`src/rtl/fetch_sequencer.sv`:
```
// rtl/fetch_sequencer.sv - instruction fetch sequencer with redirect/flush handling
module fetch_sequencer #(
    parameter logic [31:0] RESET_ADDR = 32'h00003000,
    parameter logic [31:0] EXC_ADDR   = 32'h00004180
) (
    input  logic        clock,
    input  logic        reset,
    output logic        imem_req,
    output logic [29:0] imem_addr,
    input  logic        imem_ready,
    input  logic [31:0] imem_rdata,
    output logic        inst_valid,
    output logic [31:0] inst_data,
    output logic [29:0] inst_pc,
    input  logic        inst_ready,
    input  logic        redirect_valid,
    input  logic [29:0] redirect_target,
    input  logic        exception,
    output logic [31:0] fetch_count
);

    localparam logic [29:0] RESET_PC = RESET_ADDR[31:2];
    localparam logic [29:0] EXC_PC   = EXC_ADDR[31:2];

    typedef enum logic [1:0] {BOOT, REQ, WAIT, HOLD} state_t;

    state_t      state_q, state_d;
    logic [29:0] pc_q, pc_d;
    logic        pend_q, pend_d;
    logic        pend_exc_q, pend_exc_d;
    logic [29:0] tgt_q, tgt_d;
    logic [31:0] inst_data_q, inst_data_d;
    logic [31:0] fetch_count_q, fetch_count_d;

    logic        redir;
    logic [29:0] redir_tgt;
    logic        handshake;
    logic        capture;

    always_comb begin
        state_d       = state_q;
        pc_d          = pc_q;
        pend_d        = pend_q;
        pend_exc_d    = pend_exc_q;
        tgt_d         = tgt_q;
        inst_data_d   = inst_data_q;
        fetch_count_d = fetch_count_q;

        redir     = exception | redirect_valid;
        redir_tgt = exception ? EXC_PC : redirect_target;
        handshake = (state_q == HOLD) & inst_ready;
        // A response is outstanding in REQ and in WAIT until imem_ready arrives
        capture   = (state_q == REQ) | ((state_q == WAIT) & ~imem_ready);

        if (handshake) begin
            fetch_count_d = fetch_count_q + 32'd1;
        end

        if (capture) begin
            if (exception) begin
                pend_d     = 1'b1;
                pend_exc_d = 1'b1;
                tgt_d      = EXC_PC;
            end else if (redirect_valid && !(pend_q && pend_exc_q)) begin
                pend_d     = 1'b1;
                pend_exc_d = 1'b0;
                tgt_d      = redirect_target;
            end
        end

        case (state_q)
            BOOT: begin
                if (redir) begin
                    pc_d = redir_tgt;
                end
                state_d = REQ;
            end
            REQ: begin
                state_d = WAIT;
            end
            WAIT: begin
                if (imem_ready) begin
                    if (redir) begin
                        pc_d    = redir_tgt;
                        pend_d  = 1'b0;
                        state_d = REQ;
                    end else if (pend_q) begin
                        pc_d    = tgt_q;
                        pend_d  = 1'b0;
                        state_d = REQ;
                    end else begin
                        inst_data_d = imem_rdata;
                        state_d     = HOLD;
                    end
                end
            end
            HOLD: begin
                if (redir) begin
                    pc_d    = redir_tgt;
                    state_d = REQ;
                end else if (handshake) begin
                    pc_d    = pc_q + 30'd1;
                    state_d = REQ;
                end
            end
            default: state_d = BOOT;
        endcase
    end

    always_ff @(posedge clock or negedge reset) begin
        if (!reset) begin
            state_q       <= BOOT;
            pc_q          <= RESET_PC;
            pend_q        <= 1'b0;
            pend_exc_q    <= 1'b0;
            tgt_q         <= '0;
            inst_data_q   <= '0;
            fetch_count_q <= '0;
        end else begin
            state_q       <= state_d;
            pc_q          <= pc_d;
            pend_q        <= pend_d;
            pend_exc_q    <= pend_exc_d;
            tgt_q         <= tgt_d;
            inst_data_q   <= inst_data_d;
            fetch_count_q <= fetch_count_d;
        end
    end

    assign imem_req    = (state_q == REQ);
    assign imem_addr   = pc_q;
    assign inst_valid  = (state_q == HOLD);
    assign inst_data   = inst_data_q;
    assign inst_pc     = pc_q;
    assign fetch_count = fetch_count_q;

endmodule

```
`config.mk`:
```
export PLATFORM = ihp-sg13g2
export DESIGN_NAME = fetch_sequencer
export DESIGN_NICKNAME = d
export VERILOG_FILES = /design/src/rtl/fetch_sequencer.sv
export SDC_FILE = /design/constraint.sdc
export NUM_CORES = 1
export LEC_CHECK = 0
export BUFFER_PORTS_ARGS = -buffer_cell sg13g2_buf_4
export CORE_MARGIN = 22
export CORE_UTILIZATION = 54
export DETAILED_ROUTE_END_ITERATION = 10
export GPL_TIMING_DRIVEN = 0
export PLACE_DENSITY = 0.82
export SLEW_MARGIN = 40
export SYNTH_ARGS = -nofsm -noshare
export SYNTH_HDL_FRONTEND = slang
export SYNTH_SLANG_ARGS = --single-unit
export TNS_END_PERCENT = 30
```
`constraint.sdc`:
```
create_clock -name clock -period 1.6 [get_ports clock]
set_input_delay 0.24 -clock clock [delete_from_list [all_inputs] [get_ports clock]]
set_output_delay 0.24 -clock clock [all_outputs]
set_load 0.05 [all_outputs]
```
* After elaboration in Yosys (flattened, before gate mapping)
Cells that the tools add are included.
** Word-level totals
- Register bits after elaboration :: 128
- Logic and storage cells :: 58
- Output and inout port bits :: 126
** Cells by class
- Mux-type cells :: 25
- Eq/ne operators :: 7
- Bitwise logic cells :: 7
- Reductions and logical operators :: 10
- Add/subtract/negate cells :: 2
** Operators with widths (number)
- $mux 30 :: 9
- $pmux 30 s3 :: 1
- $add 32x1->32 const B :: 1
- $add 30x1->30 const B :: 1
- $mux 2 :: 5
- $mux 1 :: 9
- $pmux 2 s4 :: 1
- $reduce_and 5->1 :: 1
- $eq 2x2->1 const B :: 2
- $ne 2x2->1 const B :: 2
- $reduce_and 2->1 :: 2
- $reduce_and 4->1 :: 1
- $ne 3x1->1 const B :: 1
- $ne 3x3->1 const B :: 1
- $not 1->1 :: 3
- $reduce_bool 3->1 :: 1
- $and 1x1->1 :: 2
- $eq 2x1->1 const B :: 1
- $logic_and 1x1->1 :: 2
- $logic_not 2->1 :: 1
- $or 1x1->1 :: 2
- $reduce_bool 2->1 :: 1
- $logic_not 1->1 :: 1

* Depth between registers and ports, before layout
Gate-level depths: netlist (run 1).
- Depth after elaboration :: 10
- Depth in mapped cells :: 10

* Worst setup path before layout (run 1)
No wires, ideal clock.
- Path kind :: register to register
- Start point :: reg pc_q[0] (netlist: imem_addr[0])
- End point :: reg pc_q[27] (netlist: imem_addr[27])
- Cell stages (with the launch flop) :: 10
- Arrival time :: 1.436 ns
- Path slack :: 0.043 ns
- Path through :: dfrbpq_1 -> buf_8 -> and4_1 -> buf_2 -> nand4_1 -> buf_2 -> buf_4 -> nor4_1 -> mux2_1 -> nand3_1
** Between the ends
- Longest elaborated chain between the ends :: 4
** Ends and longest elaborated chain
- start: declaration :: line 28 : logic [29:0] pc_q, pc_d;
- start signal: assignment :: line 121 : pc_q <= pc_d;
- $add 30x1->30 :: line 102 : pc_d = pc_q + 30'd1;
- $mux 30 :: line 101 : end else if (handshake) begin
- $mux 30 :: line 98 : if (redir) begin
- $pmux 30 s3 :: line 71 : case (state_q)
No other way between the ends. The select of a mux whose other input is x is not followed.
A chain may end at the register's enable or synchronous reset.

* Final worst setup path (run 1)
- Start point :: reg state_q[0]
- End point :: reg tgt_q[29]
** Between the ends
- Longest elaborated chain between the ends :: 4
- Elaborated cells between the ends (all ways) :: 5
** Ends and longest elaborated chain
- start: declaration :: line 27 : state_t state_q, state_d;
- start signal: assignment :: line 120 : state_q <= state_d;
- $eq 2x2->1 :: line 53 : capture = (state_q == REQ) | ((state_q == WAIT) & ~imem_ready);
- $and 1x1->1 :: line 53
- $or 1x1->1 * :: line 53
- $reduce_and 2->1 (no source line) *
- end signal: assignment :: line 124 : tgt_q <= tgt_d;
- end: declaration :: line 31 : logic [29:0] tgt_q, tgt_d;
Mark *: on every way between the ends. The rest lies on a longest branch, timed or not.

==> metrics.txt, run 1 <==
status=finished with violations; # hold bufs at CTS=0; clock period minus worst slack=1.57 ns; TritonCTS buffer count=49; Syn-to-layout area delta=39.8%; Power Dens Cells=950 nW/µm²; cells on worst reg2reg path=10; Metal3 routed WL=16400 µm; Tightest Hold Check Type=in2reg; post-DR wirelength/cell=34.3 µm; worst r2r dst=tgt_q[29]; vias=6742; maximum level of the CTS H-tree=5; gr usage total=a little under an eighth; 1st-iter DRT viols=592; Synth Cell Area=approximately 13000 µm²; WHS Path Cells=2; Sink Count=~130; Core ar.=23100 µm²; gr ovfl total=0; mux cell area share after synthesis=10.1%; syn avg cell area=17.5 µm²; Vias/cell=6.54; TritonRoute pass-1 iters=5; die area=38700 µm²; first-pass GRT wire length=51200 µm; Final nets=approximately 1100; final period utilization=between 90 and 100%; worst slew pin tran=0.384 ns; Worst EP required=1.84 ns; RD Place Congestion=0.609; sequential fraction of the synthesis area=49.8%; Clock Path Buffers=3; initial antenna violation count=0; cells after synthesis=around 720; Syn Nets=790; CTS tree=built; WL Metal2=16500 µm; initial core utilization=54.6%; Ys Warns=1; Final Hold Vio Count=0; antenna cells=0; Metal4 WL=between 2000 and 2500 µm; max capacitance violation total=0; Final Power=about 17 mW; I/O pins=194; share of cells above drive strength 1=between 30 and 40%; worst-path fanout max=8; Setup Crit Path Kind=reg2reg; relative slew slack=84.7%; DP Wirelength=about 25000 µm; clock latency on the worst-skew pair=about 0.37 ns; vias in the first global route=approximately 6700; remaining antenna violation count after routing=0; clock slew seen by the registers of the worst setup and hold paths=~0.020 ns; site row count=40; Lkg Pwr=around 520 nW; number of distinct library cells after synthesis=33; kind of end point of the critical path=flop; hold path endpoint=inst_data[22]; #FFs+latches synth=approximately 130; largest net degree at the start of global routing=17; # DRC=0; max-fanout violation count=1; Tap Cells=0; port bufs=191; critical hold path startpoint=imem_rdata[22]; compound-cell area share of the yosys netlist=8.42%; most frequent cells in the layout=buf_4, dfrbpq_1, buf_1, mux2_1, o21ai_1; reg2reg start=state_q[0]; Final Max Slew Viols=0; routed wire length=35300 µm; most common cell after layout, fill and taps aside=buf_4; worst path arrival time=approximately 1.8 ns; Die W=197 µm; setup violators final=0; Root Buffer=buf_8; combinational family with the most area after synthesis=simple AND/OR/NAND/NOR gates; failing checks=fanout limit; final setup skew=between 0.01 and 0.015 ns; setup TNS=0 ns; FF-to-FF setup slack=0.03 ns; post-synthesis xor/xnor area fraction=4.15%; main flop type after synthesis=dfrbpq_1; Max Fclk=636 MHz; DIE HEIGHT=between 150 and 200 µm; worst vdd ir=0.0136 V; Worst Setup Start Kind=flop; simple-gate share of the synthesized area=around 20%
[area by class of cell]
class / count / area (µm²)
flip-flops and latches: 128 / 6280
multi-input cells: 483 / 5510
fillers: 892 / 5470
repair buffers: 261 / 3410
clock buffers: 49 / 1500
plain buffers: 87 / 784
inverters: 23 / 127
[stage by stage]
step                      instances  util, %  setup WS, ns  area [µm²]  hold WS, ns
final                          1031     76.3        0.0271       17600       0.0674
after global routing           1031     76.3       -0.0248       17600       0.0408
after CTS                      1025     75.4       -0.0196       17400       0.0476
after detailed placement        970     68.4        -0.318       15800        0.271
after global placement          913     66.6        0.0423       15400        0.272
after floorplan                 722        -        0.0428       12600        0.278
[where the power goes]
part / switching, mW / internal [mW] / total [mW]
Sequential: 0.668 / 5.93 / 6.60
Clock: 1.25 / 2.96 / 4.21
Combinational: 3.51 / 2.41 / 5.92
[cell families after synthesis]
group           after synthesis
compound gates              106
mux                          70
flops                       128
xor+xnor                     36
simple gates                271
buf+inv                     111
[per-layer routing]
metal   vias up  part of all wire [%]  global-route usage, %
Metal1     3216                     -                      -
Metal2     3179                    47                   28.0
Metal3      333                    46                   19.7
Metal4       14                   6.6                  0.703
Metal5        -                  0.24                      0
[how the worst max path moves through the flow]
stage,start,to
2_1_floorplan,imem_addr[0],imem_addr[27]
3_3_place_gp,exception,imem_addr[26]
3_5_place_dp,state_q[1],fetch_count[30]
4_1_cts,imem_addr[0],imem_addr[22]
5_1_grt,state_q[1],fetch_count[16]
6_report,state_q[0],tgt_q[29]
[registers in the layout (all words and copies together) (netlist names)]
register,cells
fetch_count,32
imem_addr,30
inst_data,32
pend_exc_q,1
pend_q,1
state_q,2
tgt_q,30
[cell usage after synthesis, types with 6 or more instances]
master    instances  share of area, %
nor2b_1          36               2.6
nor4_1           13               1.1
a21oi_1          18               1.3
nor2_1           23               1.3
nand4_1          25               2.2
a221oi_1          6              0.69
and4_1           11               1.3
xor2_1            9               1.0
buf_2            18               1.3
nand3_1          34               2.4
dfrbpq_1        128                50
and2_1           14               1.0
xnor2_1          27               3.1
nand2b_1         27               1.9
inv_1            23              0.99
mux2_1           70                10
nor3_1           18               1.3
a22oi_1          29               2.5
o21ai_1          49               3.5
nand2_1          46               2.6
buf_1            64               3.7
[critical path, cell delays in order, from the launching register on]
cell and delay, ns:
dfrbpq_1 0.18, buf_8 0.08, buf_2 0.11, nor2b_1 0.07
buf_2 0.15, a21oi_2 0.12, nor2_1 0.12, buf_2 0.17
buf_2 0.17, buf_8 0.13, mux2_1 0.17
[repair_timing]
action / in CTS / in global routing
endpoints found under the setup margin: 66 / 78
endpoints found under the hold margin: 0 / 0
resized for setup: 23 / 28
setup buffers: 6 / 7
pin swaps: 6 / 13
No activity file was read; power rests on OpenSTA's default activity.
==> run 2: changes to the inputs <==
--- a/config.mk
+++ b/config.mk
@@ -9,6 +9,5 @@
 export CORE_MARGIN = 22
-export CORE_UTILIZATION = 54
+export CORE_UTILIZATION = 35
 export DETAILED_ROUTE_END_ITERATION = 10
 export GPL_TIMING_DRIVEN = 0
-export PLACE_DENSITY = 0.82
 export SLEW_MARGIN = 40
==> constraint.sdc (replaced) <==
create_clock -name clock -period 1.6 [get_ports clock]
set_input_delay 0.32 -clock clock [delete_from_list [all_inputs] [get_ports clock]]
set_output_delay 0.32 -clock clock [all_outputs]
set_load 0.05 [all_outputs]
==> run 2 against run 1 <==
Effect of this change: the run still ends with fanout limit unresolved; hold slack improved by 0.073 ns; fmax rose by 1.5%; clock power fell by 1%; largest power group unchanged.
==> metrics.txt, run 2 (synthesis gave the netlist of run 1 again) <==
share of cells above drive strength 1=30.3% (+0.25 points); Tightest Hold Check Type=in2reg; Final Max Slew Viols=0 (unchanged); most frequent cells in the layout=buf_4, dfrbpq_1, buf_1, mux2_1, o21ai_1; sw frac=31.8% (-0.64 points); setup TNS=0 ns (unchanged); Sink Count=128 (unchanged); clock latency on the worst-skew pair=0.38 ns (about the same); setup violators final=0 (unchanged); max capacitance violation total=0 (unchanged); Clock Path Buffers=3 (unchanged); initial antenna violation count=0 (unchanged); remaining antenna violation count after routing=0 (unchanged); antenna cells=0 (unchanged); gr usage total=8.25% (-3.6 points); Syn-to-layout area delta=40.2%; WHS Path Cells=2 (unchanged); vias in the first global route=6649 (-0.12%); worst slew pin tran=0.380 ns (-0.00404 ns); 1st-iter DRT viols=341 (-42%); TritonRoute pass-1 iters=4 (-1); Reg area=6280 µm² (about the same); unrepaired setup endpoints after global routing=true; failing checks=fanout limit; sw power=5.27 mW (-2.8%); Setup Crit Path Kind=reg2reg; WHS=0.140 ns (+0.0729 ns); Gate power share=35.3% (about the same); DIE HEIGHT=234 µm (+19%); Core ar.=35800 µm² (+55%); Final nets=1109 (+0.73%); final period utilization=96.9% (-1.4 points); worst r2r dst=imem_addr[28]; vias=6391 (-5.2%); initial core utilization=35.2% (-19 points); DP Wirelength=26800 µm (+5.9%); port bufs=191 (unchanged); site row count=50 (+25%); Clock power frac=25.2% (about the same); post-DR wirelength/cell=32.7 µm (-4.5%); routed wire length=34000 µm (-3.7%); # DRC=0 (unchanged); cells on worst reg2reg path=10 (unchanged); Lkg Pwr=1290 nW (+150%); multi-input logic area=5520 µm² (+0.23%); RD Place Congestion=0.571 (-6.2%); kind of end point of the critical path=flop; most common cell after layout, fill and taps aside=buf_4; gr ovfl total=0 (unchanged); Root Buffer=buf_8; relative slew slack=84.8% (+0.16 points); design area=17700 µm² (+0.32%); Final Hold Vio Count=0 (unchanged); I/O pins=194 (unchanged); status=finished with violations; hold path endpoint=inst_data[16]; Setup WS post-layout=0.0501 ns (+0.0231 ns); CTS tree=built; first-pass GRT wire length=50700 µm (-1.1%); worst vdd ir=0.0144 V (+6.1%); FF-to-FF setup slack=0.05 ns (+0.02 ns); largest net degree at the start of global routing=17 (unchanged); reg2reg start=imem_addr[0]; Power Dens Cells=939 nW/µm² (-1.2%); worst slack, placed=-0.346 ns (-0.0279 ns); critical hold path startpoint=imem_rdata[16]; clock slew seen by the registers of the worst setup and hold paths=0.03 ns (about the same); Max Fclk=645 MHz (+1.5%); filler cell count=2020 (+130%); TritonCTS buffer count=49 (unchanged); Worst EP required=1.84 ns (about the same); Die W=234 µm (+19%); max-fanout violation count=1 (unchanged); Tap Cells=0 (unchanged); internal power component=11.3 mW (about the same); sequential share of power=39.6% (+0.2 points); clock period minus worst slack=1.55 ns (-0.0231 ns); final setup skew=0.0172 ns (+0.00568 ns); # hold bufs at CTS=0 (unchanged); maximum level of the CTS H-tree=5 (unchanged); Worst Setup Start Kind=flop; Vias/cell=6.15 (-5.9%); Placed Area=15800 µm² (unchanged); worst-path fanout max=8 (unchanged); worst path arrival time=1.79 ns (-0.02 ns); die area=54600 µm² (+41%)
## run 2: cell types whose count changed in the layout (fill, tap and decap cells not counted), moves of 2 or more
cell	delta
buf_1	+5
buf_2	+2
buf_4	+4
buf_8	-3
## run 2: what timing repair did
item / in CTS / in global routing
setup endpoints to repair: 68 / 73
endpoints found under the hold margin: 0 / 0
resized for setup: 28 / 23
setup buffers: 7 / 13
pin swaps: 7 / 14
## run 2: through the flow
stage / power, mW / utilization [%] / cells
4_1_cts: 16.6 / 48.7 / 1026
6_report: 16.6 / 49.3 / 1039
3_5_place_dp: 12.3 / 44.1 / 970
2_1_floorplan: 9.96 / - / 722
5_1_grt: 17.3 / 49.3 / 1039
3_3_place_gp: 12.1 / 42.9 / 913
## run 2: power groups by stage
stage / Clock, mW / Combinational, mW / Sequential, mW
2_1_floorplan: 0 / 2.49 / 7.47
3_3_place_gp: 0 / 5.50 / 6.56
3_5_place_dp: 0 / 5.70 / 6.58
4_1_cts: 4.21 / 5.79 / 6.56
5_1_grt: 4.37 / 6.22 / 6.68
6_report: 4.17 / 5.85 / 6.57
## run 2: area by class of cell
type	count	area share [%]
Buffer	88	4.48
Clock buffer	49	8.51
Inverter	23	0.719
Multi-Input combinational cell	483	31.3
Sequential cell	128	35.5
Timing Repair Buffer	268	19.5
## run 2: worst max-delay path, cell delays in order (launching register included)
cell      delay, ns
dfrbpq_2       0.20
buf_8          0.09
and4_1         0.16
buf_8          0.09
nand4_1        0.15
buf_2          0.13
buf_2          0.11
nor4_2         0.17
buf_2          0.14
nand3b_1       0.08
nand4_1        0.11
## run 2: worst max path at each step
| stage | start | endpoint | slack (ns) | cells after the start |
|---|---|---|---|---|
| finish | imem_addr[0] | imem_addr[28] | 0.05 | 10 |
| global placement | exception | imem_addr[9] | -0.04 | 7 |
| floorplan | imem_addr[0] | imem_addr[27] | 0.04 | 9 |
| CTS | imem_addr[0] | imem_addr[27] | 0.003 | 10 |
| detailed placement | state_q[1] | fetch_count[30] | -0.35 | 9 |
| global route | imem_addr[13] | imem_addr[19] | -0.04 | 6 |
## run 2: metal layers
layer   routed length (µm)  global-route usage (%)  vias up
Metal3               16500                    14.0      130
Metal2               16500                    19.4     3014
Metal5                   0                       0        -
Metal4                1010                   0.161        0
Metal1                   -                       -     3247
==> run 3: changes to the inputs <==
CORE_UTILIZATION = 42   (was 35)
PLACE_DENSITY = 0.66   (was default)
clock period = 1.5 ns   (was 1.6 ns; I/O delays follow)
==> run 3 against run 2 <==
Effect of this change: the flow still finishes with violations (fanout limit); flip-flop and latch count is the same; combinational power up 8.0%; total power rose by 7.2%; hold slack worse by 0.015 ns; clock-buffer cell count rose by 1; design area grew 0.96%; non-clock buffer count rose by 8; die area fell by 14%; first-iteration DRC count down 13%; fmax increased by 5.4%; global-route usage is 1.0 points higher.
==> metrics.txt, run 3 (synthesis gave the netlist of run 1 again) <==
final period utilization=98.0% (+1.2 points); unrepaired setup endpoints after global routing=true; Setup Crit Path Kind=reg2reg; TritonRoute pass-1 iters=4 (unchanged); 1st-iter DRT viols=295 (-13%); max capacitance violation total=0 (unchanged); gr usage total=9.24% (+1.0 points); max-fanout violation count=1 (unchanged); remaining antenna violation count after routing=0 (unchanged); clock period minus worst slack=1.47 ns (-0.0793 ns); die area=47200 µm² (-14%); FF-to-FF setup slack=0.03 ns (-0.02 ns); relative slew slack=85.0% (+0.11 points); RD Place Congestion=0.587 (+2.7%); DIE HEIGHT=217 µm (-7.1%); Worst EP required=1.75 ns (-0.09 ns); clock latency on the worst-skew pair=0.37 ns (about the same); WHS=0.125 ns (-0.0152 ns); worst slew pin tran=0.377 ns (-0.00282 ns); antenna cells=0 (unchanged); site row count=45 (-10%); post-DR wirelength/cell=31.6 µm (-3.5%); initial antenna violation count=0 (unchanged); kind of end point of the critical path=flop; final setup skew=0.00689 ns (-0.0103 ns); Final nets=1117 (+0.72%); vias=6428 (+0.58%); hold path endpoint=inst_data[21]; clock slew seen by the registers of the worst setup and hold paths=0.03 ns (about the same); Final Hold Vio Count=0 (unchanged); Final Max Slew Viols=0 (unchanged); Core ar.=29400 µm² (-18%); Vias/cell=6.13 (-0.28%); Clock Path Buffers=3 (unchanged); Die W=217 µm (-7.1%); vias in the first global route=6625 (-0.36%); cells on worst reg2reg path=9 (-1); largest net degree at the start of global routing=17 (unchanged); first-pass GRT wire length=49100 µm (-3.2%); share of cells above drive strength 1=31.1% (+0.79 points); worst path arrival time=1.72 ns (-0.07 ns); gr ovfl total=0 (unchanged); TritonCTS buffer count=49 (unchanged); Tap Cells=0 (unchanged); DP Wirelength=25600 µm (-4.8%); WHS Path Cells=2 (unchanged); most common cell after layout, fill and taps aside=buf_4; worst-path fanout max=8 (unchanged); most frequent cells in the layout=buf_4, dfrbpq_1, buf_1, mux2_1, o21ai_1; # DRC=0 (unchanged); setup violators final=0 (unchanged); worst r2r dst=tgt_q[27]; failing checks=fanout limit; Root Buffer=buf_8; Syn-to-layout area delta=41.6%; worst vdd ir=0.0240 V (+67%); Lkg Pwr=874 nW (-32%); Sink Count=128 (unchanged); setup TNS=0 ns (unchanged); Tightest Hold Check Type=in2reg; CTS tree=built; Worst Setup Start Kind=flop; I/O pins=194 (unchanged); Power Dens Cells=996 nW/µm² (+6.2%); post-layout util=60.7% (+11 points); status=finished with violations; reg2reg start=state_q[1]; initial core utilization=42.9% (+7.7 points); Max Fclk=680 MHz (+5.4%); routed wire length=33100 µm (-2.7%); maximum level of the CTS H-tree=5 (unchanged); critical hold path startpoint=imem_rdata[21]; # hold bufs at CTS=0 (unchanged); port bufs=191 (unchanged)
-- run 3: worst max-delay path, cell delays in order, from the launching register on --
cell      delay, ns
dfrbpq_2       0.20
buf_1          0.11
nor2b_2        0.15
buf_8          0.11
a21oi_2        0.10
nor2_1         0.10
buf_4          0.13
buf_4          0.12
buf_4          0.15
mux2_1         0.18
-- run 3: cell type report --
type	count	area [µm²]
plain buffers	86	822
repair buffers	278	3580
inverters	23	127
clock buffers	50	1510
flip-flops and latches	128	6290
multi-input cells	483	5520
fillers	1522	11600
-- run 3: how the worst max path moves through the flow --
stage             startpoint         endpoint  slack, ns  cells after the start
2_1_floorplan   imem_addr[1]    imem_addr[27]      0.003                      8
3_5_place_dp      state_q[1]  fetch_count[26]      -0.49                      9
5_1_grt           state_q[1]        tgt_q[25]      -0.06                      9
3_3_place_gp       exception    inst_data[13]      -0.15                      6
6_report          state_q[1]        tgt_q[27]       0.03                      9
4_1_cts        imem_addr[16]    imem_addr[29]      -0.03                      6
-- run 3: repair_timing --
item	CTS	global route
pin swaps	9	13
setup buffers	11	19
resized for setup	41	31
hold endpoints to repair	0	0
endpoints found under the setup margin	96	86
-- run 3: report_power, final --
| group | internal (mW) | switching (mW) |
|---|---|---|
| logic | 2.69 | 3.63 |
| clock network | 3.16 | 1.28 |
| registers | 6.33 | 0.677 |
-- run 3: metal layers --
| metal | global-route usage (%) | vias up | wire length [µm] |
|---|---|---|---|
| Metal5 | 0 | - | 96 |
| Metal4 | 0.0560 | 6 | 994 |
| Metal3 | 16.1 | 145 | 16200 |
| Metal2 | 21.3 | 3009 | 15800 |
| Metal1 | - | 3268 | - |
-- run 3: stage by stage --
stage / cell area [µm²] / total power, mW / cells / setup WS (ns)
final: 17800 / 17.8 / 1048 / 0.0294
after global routing: 17800 / 18.5 / 1048 / -0.0605
after CTS: 17500 / 17.6 / 1031 / -0.0281
after detailed placement: 15800 / 13.1 / 970 / -0.486
after global placement: 15400 / 12.8 / 913 / -0.154
after floorplan: 12600 / 10.6 / 722 / 0.00275
